<file path="src/rtl/spi_pkg.sv">
// spi_pkg: shared types for the SPI burst arbiter (FSM state encoding, SPI byte width)
package spi_pkg;
  typedef enum logic [2:0] {IDLE, CS_SETUP, LOAD, WAIT, GAP} spi_arb_state_t;
  localparam int SPI_BYTE_W = 8;
endpackage

</file>
<file path="src/rtl/spi_burst_arbiter_if.sv">
// spi_burst_arbiter_if: requester bus + SPI engine signals; master = requesters/engine side, slave = arbiter
interface spi_burst_arbiter_if
  import spi_pkg::*;
#(
  parameter int N_REQ = 2,
  parameter int LEN_W = 4
);
  logic [N_REQ-1:0] req, grant, tx_take, rx_valid, burst_done;
  logic [N_REQ*LEN_W-1:0] req_len;
  logic [N_REQ*16-1:0] req_limit;
  logic [N_REQ*SPI_BYTE_W-1:0] req_tx_data;
  logic [SPI_BYTE_W-1:0] rx_data, spi_data_in, spi_data_out;
  logic [15:0] spi_limit;
  logic err_timeout, spi_start, spi_done, spi_cs_n;
  modport master (
    output req, req_len, req_limit, req_tx_data, spi_data_out, spi_done,
    input  grant, tx_take, rx_data, rx_valid, burst_done, err_timeout, spi_start, spi_data_in, spi_limit, spi_cs_n
  );
  modport slave (
    input  req, req_len, req_limit, req_tx_data, spi_data_out, spi_done,
    output grant, tx_take, rx_data, rx_valid, burst_done, err_timeout, spi_start, spi_data_in, spi_limit, spi_cs_n
  );
endinterface

</file>
<file path="src/rtl/spi_rr_arbiter.sv">
// spi_rr_arbiter: combinational round-robin pick; in req_i, rr_ptr_i; out one-hot grant_next_o, any_req_o
module spi_rr_arbiter #(
  parameter int N_REQ = 2,
  parameter int PW = 1
) (
  input  logic [N_REQ-1:0] req_i,
  input  logic [PW-1:0]    rr_ptr_i,
  output logic [N_REQ-1:0] grant_next_o,
  output logic             any_req_o
);
  always_comb begin
    grant_next_o = '0;
    for (int k = N_REQ - 1; k >= 0; k--) begin
      if (req_i[(int'(rr_ptr_i) + k) % N_REQ]) begin
        grant_next_o = '0;
        grant_next_o[(int'(rr_ptr_i) + k) % N_REQ] = 1'b1;
      end
    end
  end
  assign any_req_o = |req_i;
endmodule

</file>
<file path="src/rtl/spi_burst_arbiter.sv">
// spi_burst_arbiter: round-robin multi-byte burst arbiter for one SPI byte engine; ports clk, rst, bus (slave: requester bus + engine)
module spi_burst_arbiter
  import spi_pkg::*;
#(
  parameter int N_REQ      = 2,
  parameter int LEN_W      = 4,
  parameter int GAP_CYCLES = 2,
  parameter int TIMEOUT    = 4096
) (
  input logic clk,
  input logic rst,
  spi_burst_arbiter_if.slave bus
);
  localparam int PW = N_REQ > 1 ? $clog2(N_REQ) : 1;
  localparam int TW = $clog2(TIMEOUT);
  localparam int GW = $clog2(GAP_CYCLES) + 1;
  spi_arb_state_t state_q, state_d;
  logic [PW-1:0] idx_q, idx_d, rr_q, rr_d, nxt_idx;
  logic [LEN_W-1:0] rem_q, rem_d, len_sel;
  logic [TW-1:0] tmr_q, tmr_d;
  logic [GW-1:0] gap_q, gap_d;
  logic [15:0] lim_q, lim_d;
  logic [SPI_BYTE_W-1:0] tx_q, tx_d, rx_q, rx_d, tx_sel;
  logic [N_REQ-1:0] rxv_q, rxv_d, gnt_nxt, idx_oh;
  logic err_q, err_d, any_req, tout, gap_end;
  spi_rr_arbiter #(.N_REQ(N_REQ), .PW(PW)) u_rr (
    .req_i(bus.req), .rr_ptr_i(rr_q), .grant_next_o(gnt_nxt), .any_req_o(any_req)
  );
  always_comb begin
    nxt_idx = '0;
    for (int i = 0; i < N_REQ; i++) if (gnt_nxt[i]) nxt_idx = PW'(i);
  end
  assign idx_oh  = N_REQ'(1) << idx_q;
  assign len_sel = bus.req_len[nxt_idx*LEN_W +: LEN_W];
  assign tx_sel  = bus.req_tx_data[idx_q*SPI_BYTE_W +: SPI_BYTE_W];
  assign tout    = state_q == WAIT && !bus.spi_done && tmr_q == TW'(TIMEOUT - 1);
  assign gap_end = state_q == GAP && gap_q == GW'(GAP_CYCLES - 1);
  always_comb begin
    state_d = state_q;
    idx_d   = idx_q;
    rr_d    = rr_q;
    rem_d   = rem_q;
    lim_d   = lim_q;
    tx_d    = tx_q;
    rx_d    = rx_q;
    err_d   = err_q;
    rxv_d   = '0;
    tmr_d   = state_q == LOAD ? TW'(1) : tmr_q + TW'(1);
    gap_d   = state_q == GAP ? gap_q + GW'(1) : '0;
    case (state_q)
      IDLE: if (any_req) begin
        state_d = CS_SETUP;
        idx_d   = nxt_idx;
        rr_d    = nxt_idx == PW'(N_REQ - 1) ? '0 : nxt_idx + PW'(1);
        rem_d   = len_sel == '0 ? LEN_W'(1) : len_sel;
        lim_d   = bus.req_limit[nxt_idx*16 +: 16];
        err_d   = 1'b0;
      end
      CS_SETUP: state_d = LOAD;
      LOAD: begin
        state_d = WAIT;
        tx_d    = tx_sel;
      end
      WAIT: if (bus.spi_done) begin
        rx_d    = bus.spi_data_out;
        rxv_d   = idx_oh;
        rem_d   = rem_q - LEN_W'(1);
        state_d = rem_q == LEN_W'(1) ? GAP : LOAD;
      end else if (tout) begin
        err_d   = 1'b1;
        state_d = GAP;
      end
      GAP: state_d = gap_end ? IDLE : GAP;
      default: state_d = IDLE;
    endcase
  end
  always_ff @(posedge clk) begin
    if (rst) begin
      state_q <= IDLE;
      idx_q   <= '0;
      rr_q    <= '0;
      rem_q   <= '0;
      tmr_q   <= '0;
      gap_q   <= '0;
      lim_q   <= '0;
      tx_q    <= '0;
      rx_q    <= '0;
      rxv_q   <= '0;
      err_q   <= 1'b0;
    end else begin
      state_q <= state_d;
      idx_q   <= idx_d;
      rr_q    <= rr_d;
      rem_q   <= rem_d;
      tmr_q   <= tmr_d;
      gap_q   <= gap_d;
      lim_q   <= lim_d;
      tx_q    <= tx_d;
      rx_q    <= rx_d;
      rxv_q   <= rxv_d;
      err_q   <= err_d;
    end
  end
  assign bus.grant       = state_q == IDLE ? '0 : idx_oh;
  assign bus.tx_take     = state_q == LOAD ? idx_oh : '0;
  assign bus.spi_start   = state_q == LOAD;
  assign bus.spi_data_in = state_q == LOAD ? tx_sel : tx_q;
  assign bus.spi_limit   = lim_q;
  assign bus.spi_cs_n    = !(state_q inside {CS_SETUP, LOAD, WAIT});
  assign bus.rx_data     = rx_q;
  assign bus.rx_valid    = rxv_q;
  assign bus.burst_done  = gap_end ? idx_oh : '0;
  assign bus.err_timeout = err_q;
endmodule

</file>
<file path="src/flat_wrapper.sv">
// flat-port wrapper written by rule: the top's interface ports become plain ports
module spi_burst_arbiter_flat import spi_pkg::*;
#(
  parameter int N_REQ      = 2,
  parameter int LEN_W      = 4,
  parameter int GAP_CYCLES = 2,
  parameter int TIMEOUT    = 4096
)
  (clk, rst, bus_req, bus_req_len, bus_req_limit, bus_req_tx_data, bus_spi_data_out, bus_spi_done, bus_grant, bus_tx_take, bus_rx_data, bus_rx_valid, bus_burst_done, bus_err_timeout, bus_spi_start, bus_spi_data_in, bus_spi_limit, bus_spi_cs_n);
  spi_burst_arbiter_if #(.N_REQ(N_REQ), .LEN_W(LEN_W)) bus_i ();
  input logic clk;
  input logic rst;
  input wire logic [$bits(bus_i.req)-1:0] bus_req;
  input wire logic [$bits(bus_i.req_len)-1:0] bus_req_len;
  input wire logic [$bits(bus_i.req_limit)-1:0] bus_req_limit;
  input wire logic [$bits(bus_i.req_tx_data)-1:0] bus_req_tx_data;
  input wire logic [$bits(bus_i.spi_data_out)-1:0] bus_spi_data_out;
  input wire logic [$bits(bus_i.spi_done)-1:0] bus_spi_done;
  output wire logic [$bits(bus_i.grant)-1:0] bus_grant;
  output wire logic [$bits(bus_i.tx_take)-1:0] bus_tx_take;
  output wire logic [$bits(bus_i.rx_data)-1:0] bus_rx_data;
  output wire logic [$bits(bus_i.rx_valid)-1:0] bus_rx_valid;
  output wire logic [$bits(bus_i.burst_done)-1:0] bus_burst_done;
  output wire logic [$bits(bus_i.err_timeout)-1:0] bus_err_timeout;
  output wire logic [$bits(bus_i.spi_start)-1:0] bus_spi_start;
  output wire logic [$bits(bus_i.spi_data_in)-1:0] bus_spi_data_in;
  output wire logic [$bits(bus_i.spi_limit)-1:0] bus_spi_limit;
  output wire logic [$bits(bus_i.spi_cs_n)-1:0] bus_spi_cs_n;
  assign bus_i.req = bus_req;
  assign bus_i.req_len = bus_req_len;
  assign bus_i.req_limit = bus_req_limit;
  assign bus_i.req_tx_data = bus_req_tx_data;
  assign bus_i.spi_data_out = bus_spi_data_out;
  assign bus_i.spi_done = bus_spi_done;
  assign bus_grant = bus_i.grant;
  assign bus_tx_take = bus_i.tx_take;
  assign bus_rx_data = bus_i.rx_data;
  assign bus_rx_valid = bus_i.rx_valid;
  assign bus_burst_done = bus_i.burst_done;
  assign bus_err_timeout = bus_i.err_timeout;
  assign bus_spi_start = bus_i.spi_start;
  assign bus_spi_data_in = bus_i.spi_data_in;
  assign bus_spi_limit = bus_i.spi_limit;
  assign bus_spi_cs_n = bus_i.spi_cs_n;
  spi_burst_arbiter #(.N_REQ(N_REQ), .LEN_W(LEN_W), .GAP_CYCLES(GAP_CYCLES), .TIMEOUT(TIMEOUT)) u_core (.clk(clk), .rst(rst), .bus(bus_i));
endmodule
</file>
<file path="config.mk">
export PLATFORM = asap7
export DESIGN_NAME = spi_burst_arbiter_flat
export DESIGN_NICKNAME = d
export VERILOG_FILES = /design/src/rtl/spi_pkg.sv /design/src/rtl/spi_burst_arbiter_if.sv /design/src/rtl/spi_rr_arbiter.sv /design/src/rtl/spi_burst_arbiter.sv /design/src/flat_wrapper.sv
export SDC_FILE = /design/constraint.sdc
export NUM_CORES = 1
export LEC_CHECK = 0
export ABC_AREA = 1
export BUFFER_PORTS_ARGS = -buffer_cell BUFx4_ASAP7_75t_R
export CORE_ASPECT_RATIO = 1.25
export CORE_MARGIN = 1
export CORE_UTILIZATION = 40
export CORNER = TC
export DETAILED_ROUTE_END_ITERATION = 10
export GPL_ROUTABILITY_DRIVEN = 0
export HOLD_SLACK_MARGIN = 3.0
export PLACE_DENSITY = 0.69
export SETUP_SLACK_MARGIN = 2.0
export SLEW_MARGIN = 15
export SYNTH_ARGS = -nofsm -noshare
export SYNTH_HDL_FRONTEND = slang
export SYNTH_SLANG_ARGS = --single-unit
</file>
<file path="constraint.sdc">
# times in ps, capacitances in fF
create_clock -name clk -period 570 [get_ports clk]
set_input_delay 57 -clock clk [delete_from_list [all_inputs] [get_ports clk]]
set_output_delay 57 -clock clk [all_outputs]
set_load 2 [all_outputs]
</file>
# After elaboration in Yosys (flattened, before gate mapping)
# Cells that the tools add are included.
[totals]
reg_bits = 58
inputBits = 69
word_cells = 93
[classes]
addsub = 5
magnitude_cmp = 4
eq_ne = 12
n_shift = 4
muxes = 32
n_bitwise = 4
reduce_logical = 20
[op_table]
columns = ["cell", "count"]
rows = [
  ["32-bit by 6-bit variable part select with 16-bit output", 1],
  ["16-bit by 5-bit variable part select with 8-bit output", 1],
  ["3-bit 2-to-1 mux", 5],
  ["3-bit one-hot mux with 5 select lines", 1],
  ["1-bit 2-to-1 mux", 13],
  ["12-bit by 1-bit adder with 12-bit output (second input constant)", 1],
  ["12-bit == test (second input constant)", 1],
  ["4-bit 2-to-1 mux", 3],
  ["2-bit 2-to-1 mux", 5],
  ["8-bit 2-to-1 mux", 1],
  ["4-bit one-hot mux with 2 select lines", 1],
  ["8-bit by 4-bit variable part select with 4-bit output", 1],
  ["3-bit by 2-bit == test with 1-bit output (second input constant)", 2],
  ["2-bit AND reduction", 3],
  ["2-bit OR reduction", 3],
  ["1-bit logical AND", 5],
  ["4-bit by 1-bit == test with 1-bit output (second input constant)", 1],
  ["4-bit logical NOT", 1],
  ["2-bit by 1-bit != test with 1-bit output (second input constant)", 2],
  ["2-bit != test (second input constant)", 2],
  ["4-bit AND reduction", 1],
  ["4-bit by 1-bit subtractor with 4-bit output (second input constant)", 1],
  ["3-bit by 1-bit == test with 1-bit output (second input constant)", 1],
  ["3-bit == test (second input constant)", 1],
  ["other kinds (19)", 24],
]

# Longest topological paths before layout
# Gate-level depths: netlist (run 1).
[depth]
ltp_word = 14
ltp_mapped = 8

# By module
# A second synthesis (run 1) with hierarchy kept.
[unflattened]
hier_cells = 401
area_unflattened_um2 = 47.225
[by_module_without_submodules]
columns = ["module", "n_inst", "cells_each", "area_each_um2"]
rows = [
  ["spi_burst_arbiter", 1, 395, 46.656],
  ["spi_rr_arbiter", 1, 6, 0.569],
]

# Worst setup path after synthesis (run 1)
# OpenSTA, ideal clock, no wires.
[synth_timing]
path_type = "register to output"
from = "reg u_core.state_q[0]"
to = "out bus_spi_data_in[0]"
arrival_time_ps = 204.4
required_ps = 513.0
setup_slack_ps = 308.6
stages_incl_launch_ff = 6
path_cell_list = "DFFHQNx1 NAND2x1 NOR2x1 BUFx3 AND2x2 AO21x1"
[synth_via]
elab_chain_cells = 2
[synth_rtl]
columns = ["element", "line", "rtl"]
rows = [
  ["from (decl)", "spi_burst_arbiter.sv:17", "spi_arb_state_t state_q, state_d;"],
  ["from (signal assigned)", "spi_burst_arbiter.sv:91", "state_q <= state_d;"],
  ["3-bit by 2-bit == test with 1-bit output", "--", ""],
  ["net bus_spi_start", "flat_wrapper.sv:25", "output wire logic [$bits(bus_i.spi_start)-1:0] bus_spi_start;"],
  ["8-bit 2-to-1 mux", "spi_burst_arbiter.sv:107", "assign bus.spi_data_in = state_q == LOAD ? tx_sel : tx_q;"],
  ["to (decl)", "flat_wrapper.sv:26", "output wire logic [$bits(bus_i.spi_data_in)-1:0] bus_spi_data_in;"],
]
# The timed path passes the listed nets, and every way through them passes these cells.

# Final worst setup path (run 1)
[layout_timing]
from = "reg u_core.state_q[0]"
to = "out bus_spi_data_in[5]"
[layout_via]
elab_chain_cells = 2
[layout_rtl]
columns = ["element", "line"]
rows = [
  ["3-bit by 2-bit == test with 1-bit output", "spi_burst_arbiter.sv:107"],
  ["8-bit 2-to-1 mux", "spi_burst_arbiter.sv:107"],
]
# No other way between the ends.

==> results.json, run 1 <==
{
  "drt-total-wl_um": 884,
  "cts_setup_buffers": 0,
  "cp.required_ps": 513,
  "p_sw_w": 0.000101,
  "hold_viol": 0,
  "std_cell_rows": 43,
  "vias": 3300,
  "die_h_um": 13.8,
  "fin_util_pct": 54.0,
  "synth.avg_cell_area_um2": 0.120,
  "ys_seq_area_share_pct": 37.8,
  "fin_cells": 572,
  "grt_overflow": 0,
  "intPower_w": 0.000245,
  "finClkSkew_ps": 3.63,
  "fillers": 607,
  "drive_gt1_share_pct": 39.5,
  "fin_tns_setup_ps": 0,
  "grt_max_degree": 26,
  "cp_max_fo": 21,
  "fin_total_pwr_w": 0.000346,
  "peakVddDrop_mv": 1.89,
  "nNetsFinal": 550,
  "syn_to_final_growth_pct": 31.5,
  "clockPowerShare_pct": 27.6,
  "slew_violations": 0,
  "postCtsResizedCells": 0,
  "crit_type": "reg -> out",
  "wl_per_cell_um": 1.55,
  "drtIter0Drc": 32,
  "synth_cell_types": 31,
  "viasPerCell": 5.77,
  "powerDensity_nw_per_um2": 5880,
  "track_usage_pct": 7.05,
  "synth_seq_cells": 58,
  "synth.area.top_cells": "DFFHQNx1, NAND2x1, OA21x2, AOI21x1, INVx1",
  "hold_class": "in -> reg",
  "syn_inst": 372,
  "p_comb_share_pct": 31.1,
  "cp-start-kind": "flip-flop",
  "grt_pass1_wl_um": 1480,
  "placedCellCount": 556,
  "finalCritPeriodShare_pct": 74.9,
  "worstMarginPinSlew_ps": 169,
  "netlist_area_um2": 44.8,
  "drtAntennaViolNets": 0,
  "route.detailed.drc": 0,
  "cts-root-buf": "BUFx4",
  "reg2reg_from": "u_core.state_q[0]",
  "cp-startpoint": "u_core.state_q[0]",
  "portBuffers": 111,
  "cts_buffers": 9,
  "cts_tree": "built",
  "grt_pass1_vias": 3295,
  "yosys_warnings": 1,
  "dp_hpwl_um": 686,
  "holdBufCountCts": 0,
  "rsz0062_at_grt": "no",
  "cts_buffer_depth": 2,
  "crit_path_end_kind": "output port",
  "h-tree-depth": 3,
  "cts.clk_slew.worst_paths_ps": 20,
  "yosys.area.top_type": "DFFHQNx1",
  "antenna_cells": 0,
  "die_w_um": 11.5,
  "final_cell_mix": "BUFx4, INVx1, DFFHQNx1, NAND2x1, OA21x2",
  "relSlewSlack_pct": 47.2,
  "min_period_ps": 427,
  "dr.pass1.iters": 4,
  "syn-num-nets": 441,
  "sw_frac_of_total_pct": 29.3,
  "dieArea_um2": 159,
  "status": "complete, no violations",
  "layout_commonest_cell": "BUFx4",
  "seq_power_share_pct": 41.3,
  "min-delay-start": "bus_req_limit[25]",
  "ios": 112,
  "coreArea_um2": 109,
  "cts_num_sinks": 58,
  "leakagePower_nw": 55.5,
  "synth_top_area_share_pct": 37.8,
  "critPathArrivalTime_ps": 370,
  "fmax_mhz": 2340,
  "setup_viol": 0,
  "start_util_pct": 41.1,
  "maxCapViolations": 0,
  "clk_latency_ps": 60
}
==> logic make-up (layout without fill, tap and decap cells) <==
| group | count (synthesis) | in the layout | synth area share [%] |
|---|---|---|---|
| XOR/XNOR | 3 | 3 | 1.07 |
| flip-flops | 58 | 58 | 37.8 |
| buffers and inverters | 84 | 198 | 10.6 |
| AO/OA/AOI/OAI | 102 | 102 | 24.6 |
| AND/OR/NAND/NOR | 125 | 125 | 25.9 |
==> state kept, by name (all words and copies together), names as in the netlist <==
| register | count |
|---|---|
| u_core.bus.rx_valid | 2 |
| u_core.tmr_q | 12 |
| u_core.rr_q | 1 |
| u_core.bus.spi_limit | 16 |
| u_core.rem_q | 4 |
| u_core.tx_q | 8 |
| u_core.gap_q | 2 |
| u_core.bus.rx_data | 8 |
| u_core.state_q | 3 |
| u_core.bus.err_timeout | 1 |
| u_core.idx_q | 1 |
==> Yosys cell counts <==
cell type   n
AND2x2     13
AND2x4      2
AND3x1     23
AND4x1      2
AO21x1     23
AOI211x1    1
AOI21x1    26
AOI22x1     8
BUFx12f     1
BUFx2       6
BUFx3       2
BUFx6f      5
DFFHQNx1   58
INVx1      67
INVx2       2
INVx4       1
NAND2x1    41
NAND2x2     2
NAND3x1     3
NOR2x1     21
NOR2x2      2
NOR3x1      1
OA211x2     2
OA21x2     35
OA22x2      1
OAI21x1     6
OR2x2       1
OR3x1      13
OR4x1       1
XNOR2x2     1
XOR2x2      2
==> power groups by stage <==
stage | registers (W) | clock network [W] | logic, W
2_1_floorplan | 0.000147 | 0 | 0.0000786
3_3_place_gp | 0.000148 | 0 | 0.000108
3_5_place_dp | 0.000148 | 0 | 0.000108
4_1_cts | 0.000143 | 0.0000967 | 0.000109
5_1_grt | 0.000143 | 0.000101 | 0.000113
6_report | 0.000143 | 0.0000955 | 0.000108
==> through the flow <==
| step | cell area, µm² | hold slack (ps) | setup slack [ps] |
|---|---|---|---|
| 2_1_floorplan | 44.8 | 52.5 | 309 |
| 3_3_place_gp | 57.1 | 53.6 | 215 |
| 3_5_place_dp | 57.1 | 54.3 | 209 |
| 4_1_cts | 58.9 | 22.2 | 141 |
| 5_1_grt | 58.9 | 21.2 | 130 |
| 6_report | 58.9 | 24.1 | 143 |
==> cell type report <==
class,instances,area [µm²],share of cell area [%]
Inverter,70,3.13,5.32
Clock buffer,16,1.78,3.02
Multi-Input combinational cell,230,23.1,39.3
Sequential cell,58,16.9,28.7
Timing Repair Buffer,112,11.4,19.4
Tap cell,86,2.51,4.26
==> layer usage <==
metal  track usage (%)  vias up  wire length, µm
M1                   -     1413                -
M3                11.9      197              371
M7                   0        -                0
M6                   0        0                0
M4                4.36       48              108
M5                3.25        0               42
M2                15.5     1642              361
==> worst max-delay path: stages, from the launching register on <==
cell and delay (ps):
DFFHQNx1 69, NAND2x1 30, NOR2x1 72, AND2x2 56, AO21x1 28, AO21x1 23, BUFx4 27
==> worst paths after layout <==
| kind | endpoint | slack (ps) | cells past startpoint |
|---|---|---|---|
| setup / recovery | bus_spi_data_in[5] | 143 | 6 |
| hold / removal | u_core.bus.spi_limit[9] | 24 | 3 |
| setup reg to reg | u_core.tmr_q[11] | 255 | 5 |
| hold reg to reg | u_core.tmr_q[10] | 54 | 1 |
Note: power is estimated with default switching activity, not from simulation.
==> inputs of run 2 (changes only) <==
- clock period: 570 -> 435 ps (I/O delays scaled with it)
==> run 2 against run 1 <==
Against the previous run:
- first-iteration DRC count is 44% higher
- power is 40% higher
- sequential power rose by 31%
- hold slack lost 15 ps
- critical path type unchanged
- critical endpoint unchanged
- clock skew down 0.35 ps
- wire length grew 0.90%
==> results.json, run 2 (synthesized netlist as in run 1, its figures left out) <==
{
  "powerDensity_nw_per_um2": 8170,
  "cts_num_sinks": 58,
  "grt_pass1_vias": 3328,
  "nNetsFinal": 551,
  "cp_max_fo": 11,
  "layout_commonest_cell": "BUFx4",
  "coreArea_um2": 109,
  "critPathArrivalTime_ps": 346,
  "r2r_cells": 7,
  "drtIter0Drc": 46,
  "cts_setup_buffers": 0,
  "holdBufCountCts": 0,
  "drtAntennaViolNets": 0,
  "setup_viol": 0,
  "worstMarginPinSlew_ps": 165,
  "drive_gt1_share_pct": 39.6,
  "reg2reg_from": "u_core.state_q[0]",
  "rsz0062_at_grt": "no",
  "fin_tns_setup_ps": 0,
  "largest_reg_flops": 16,
  "crit_slowest_cell": "DFFHQNx1",
  "endpoint": "bus_spi_data_in[5]",
  "wl_per_cell_um": 1.56,
  "cp-startpoint": "u_core.state_q[0]",
  "postCtsResizedCells": 0,
  "grt_overflow": 0,
  "cts.clk_slew.worst_paths_ps": 20,
  "antenna_cells": 0,
  "hold_class": "in -> reg",
  "die_w_um": 11.5,
  "cts-root-buf": "BUFx4",
  "crit_path_end_kind": "output port",
  "ios": 112,
  "dr.pass1.iters": 2,
  "grt_pass1_wl_um": 1500,
  "route.detailed.drc": 0,
  "h-tree-depth": 3,
  "vias": 3283,
  "portBuffers": 111,
  "relSlewSlack_pct": 48.3,
  "r2r_slack_ps": 152,
  "clk_latency_ps": 62,
  "dieArea_um2": 159,
  "track_usage_pct": 7.15,
  "finalCritPeriodShare_pct": 89.5,
  "finClkSkew_ps": 3.28,
  "fillers": 594,
  "syn_to_final_growth_pct": 32.8,
  "status": "complete, no violations",
  "fin_util_pct": 54.5,
  "cp-start-kind": "flip-flop",
  "cts_tree": "built",
  "peakVddDrop_mv": 2.63,
  "start_util_pct": 41.1,
  "die_h_um": 13.8,
  "std_cell_rows": 43,
  "cp.required_ps": 392,
  "path_cells": "NAND2x1, NOR2x1, BUFx3, NOR2x1, AO21x1, AO21x1, BUFx4",
  "hold_viol": 0,
  "min_period_ps": 389,
  "viasPerCell": 5.73,
  "cts_buffer_depth": 2,
  "grt_max_degree": 27,
  "r2r-end": "u_core.bus.spi_limit[10]",
  "cts_buffers": 9,
  "max_stage_delay_ps": 71,
  "maxCapViolations": 0,
  "crit_type": "reg -> out",
  "slew_violations": 0,
  "dp_hpwl_um": 701,
  "drt-total-wl_um": 892,
  "fmax_mhz": 2570,
  "leakagePower_nw": 56.5,
  "final_cell_mix": "BUFx4, INVx1, DFFHQNx1, NAND2x1, OA21x2"
}
run 2: worst max-delay path, delay by kind of cell (launching register included):
kind                   cells  cell delay [ps]
AOI/OAI and AO/OA          2               49
buffers and inverters      2               72
DFF                        1               71
and+or+nand+nor            3               89
run 2: power by group:
group,total [W],switching [W],internal (W)
Clock,0.000157,0.0000595,0.0000977
Sequential,0.000187,0.00000883,0.000178
Combinational,0.000142,0.0000685,0.0000731
Total,0.000486,0.000137,0.000349
run 2: layout make-up:
class | count | area (µm²) | area share, %
clock buffer | 15 | 2.20 | 3.70
clock inverter | 1 | 0.0729 | 0.123
inverter | 70 | 3.13 | 5.27
multi-input combinational | 230 | 23.1 | 38.9
sequential | 58 | 16.9 | 28.4
tap | 86 | 2.51 | 4.22
timing repair buffer | 113 | 11.5 | 19.3
run 2: how the worst min path moves through the flow:
stage | startpoint | end | slack, ps | cells after the start
2_1_floorplan | bus_req_limit[16] | u_core.bus.spi_limit[0] | 50 | 2
3_3_place_gp | u_core.tmr_q[10] | u_core.tmr_q[10] | 54 | 1
3_5_place_dp | u_core.tmr_q[10] | u_core.tmr_q[10] | 54 | 1
4_1_cts | bus_req_limit[28] | u_core.bus.spi_limit[12] | 7 | 3
5_1_grt | bus_req_limit[28] | u_core.bus.spi_limit[12] | 5 | 3
6_report | bus_req_limit[28] | u_core.bus.spi_limit[12] | 9 | 3
run 2: routing by layer:
layer / part of all wire (%) / wire length (µm) / GRT usage (%) / up-vias
M1: - / - / - / 1415
M2: 41 / 367 / 15.5 / 1641
M3: 42 / 375 / 12.4 / 177
M4: 11 / 102 / 4.06 / 50
M5: 5.2 / 46 / 3.61 / 0
M6: 0 / 0 / 0 / 0
M7: 0 / 0 / 0 / -
run 2: metrics by stage:
stage          hold slack [ps]  instances  setup WS [ps]  cell area (µm²)  total power, W
4_1_cts                   7.20        573           45.0             59.5        0.000489
3_3_place_gp              54.3        557            125             57.2        0.000335
6_report                  8.58        573           45.6             59.5        0.000486
5_1_grt                   5.15        573           31.5             59.5        0.000500
3_5_place_dp              54.4        557            115             57.2        0.000336
2_1_floorplan             49.8        372            187             44.8        0.000296
==> inputs of run 3 (changes only) <==
==> constraint.sdc (replaced) <==
# times in ps, capacitances in fF
create_clock -name clk -period 435 [get_ports clk]
set_input_delay 21.75 -clock clk [delete_from_list [all_inputs] [get_ports clk]]
set_output_delay 21.75 -clock clk [all_outputs]
set_load 2 [all_outputs]
==> run 3 against run 2 <==
Against the previous run:
- critical path depth stayed put
- cell area is 5.3% higher
- via count is 7.3% higher
- utilization is 2.9 points higher
- wire length is 2.7% higher
- die area stayed put
- power is 4.1% higher
- clock skew is 0.40 ps higher
- sequential cell count stayed put
- hold slack worse by 2.4 ps
- combinational power is 6% higher
- largest cell class unchanged
==> results.json, run 3 (synthesized netlist as in run 1, its figures left out) <==
{
  "hold_class": "in -> reg",
  "cts_setup_buffers": 0,
  "fillers": 650,
  "cp.required_ps": 413,
  "syn_to_final_growth_pct": 39.8,
  "peakVddDrop_mv": 3.31,
  "hold_viol": 0,
  "maxCapViolations": 0,
  "finClkSkew_ps": 3.68,
  "std_cell_rows": 43,
  "fmax_mhz": 2750,
  "critPathArrivalTime_ps": 342,
  "dr.pass1.iters": 2,
  "h-tree-depth": 3,
  "rsz0062_at_grt": "no",
  "fin_util_pct": 57.4,
  "coreArea_um2": 109,
  "cts.clk_slew.worst_paths_ps": 21,
  "slew_violations": 0,
  "multiInputGateArea_um2": 23.1,
  "grt_pass1_vias": 3528,
  "route.detailed.drc": 0,
  "max_stage_delay_ps": 70,
  "leakagePower_nw": 60.2,
  "largest_reg_flops": 16,
  "viasPerCell": 5.74,
  "crit_type": "reg -> out",
  "cp_num_buf_inv": 2,
  "worstMarginPinSlew_ps": 162,
  "grt_overflow": 0,
  "fin_cells": 614,
  "placedCellCount": 557,
  "setup_viol": 0,
  "cts_num_sinks": 58,
  "dieArea_um2": 159,
  "dp_hpwl_um": 687,
  "track_usage_pct": 7.31,
  "cp-start-kind": "flip-flop",
  "die_w_um": 11.5,
  "seq_area_um2": 16.9,
  "postCtsResizedCells": 0,
  "wl_per_cell_um": 1.49,
  "die_h_um": 13.8,
  "clk_latency_ps": 62,
  "cp_max_fo": 11,
  "grt_max_degree": 27,
  "fin_tns_setup_ps": 0,
  "path_cells": "NAND2x1, NOR2x1, BUFx3, NOR2x1, AO21x1, AO21x1, BUFx4",
  "final_cell_mix": "BUFx4, INVx1, DFFHQNx1, NAND2x1, BUFx2",
  "drtIter0Drc": 56,
  "portBuffers": 111,
  "crit_path_end_kind": "output port",
  "drt-total-wl_um": 916,
  "drtAntennaViolNets": 0,
  "layout_commonest_cell": "BUFx4",
  "start_util_pct": 41.1,
  "cts_tree": "built",
  "cts-root-buf": "BUFx4",
  "relSlewSlack_pct": 49.3,
  "cp_top_family": "simple AND/OR/NAND/NOR gates",
  "powerDensity_nw_per_um2": 8070,
  "grt_pass1_wl_um": 1540,
  "nNetsFinal": 592,
  "status": "complete, no violations",
  "min_period_ps": 364,
  "cts_buffer_depth": 2,
  "ios": 112,
  "drive_gt1_share_pct": 44.3,
  "antenna_cells": 0,
  "finalCritPeriodShare_pct": 83.6,
  "cts_buffers": 9,
  "crit_slowest_cell": "DFFHQNx1",
  "vias": 3523
}
==> run 3: cell count changes in the layout (fill, tap and decap cells not counted), sizes merged <==
| cell | delta |
|---|---|
| INV | +2 |
| BUF | +39 |
==> run 3: power breakdown <==
group	total, W	switching, W	internal [W]	leakage [nW]
clock	0.000168	0.0000627	0.000105	3.40
sequential	0.000187	0.00000892	0.000178	12.9
combinational	0.000151	0.0000709	0.0000799	43.9
total	0.000506	0.000143	0.000363	60.2
==> run 3: final timing paths <==
check,startpoint,endpoint,slack [ps],depth (start not counted)
hold reg to reg,u_core.tmr_q[10],u_core.tmr_q[10],55,1
setup reg to reg,u_core.state_q[0],u_core.bus.spi_limit[10],135,8
setup / recovery,u_core.state_q[0],bus_spi_data_in[5],71,7
hold / removal,bus_req_len[0],u_core.rem_q[0],6,5
==> run 3: worst min-delay path: stages <==
cell	delay, ps
BUFx4	22
INVx1	9
OAI21x1	10
OAI21x1	12
AOI21x1	8
==> run 3: area by class of cell <==
class	instances	share of cell area (%)
flip-flops and latches	58	27.0
repair buffers	154	23.1
multi-input cells	230	36.9
clock buffers	13	3.51
clock inverters	3	0.396
well taps	86	4.00
inverters	70	5.00
==> run 3: what timing repair did <==
item | in CTS | in global routing
setup endpoints to repair | 0 | 0
hold buffers | 38 | 3
endpoints found under the hold margin | 23 | 3
==> run 3: layer usage <==
metal	part of all wire (%)	wire [µm]	global-route usage [%]	up-vias
M3	43	393	13.1	199
M1	-	-	-	1497
M5	4.6	42	3.07	0
M6	0	0	0	0
M7	0	0	0	-
M2	40	370	15.4	1781
M4	12	110	4.66	46
==> run 3: metrics by stage <==
stage	hold WS [ps]	cell area, µm²	setup slack, ps	total power (W)
after floorplan	28.1	44.8	202	0.000296
after global placement	53.7	57.2	146	0.000335
after detailed placement	54.3	57.2	140	0.000336
after CTS	3.18	62.4	69.9	0.000508
after global routing	3.62	62.6	56.0	0.000521
final	6.20	62.6	71.2	0.000506
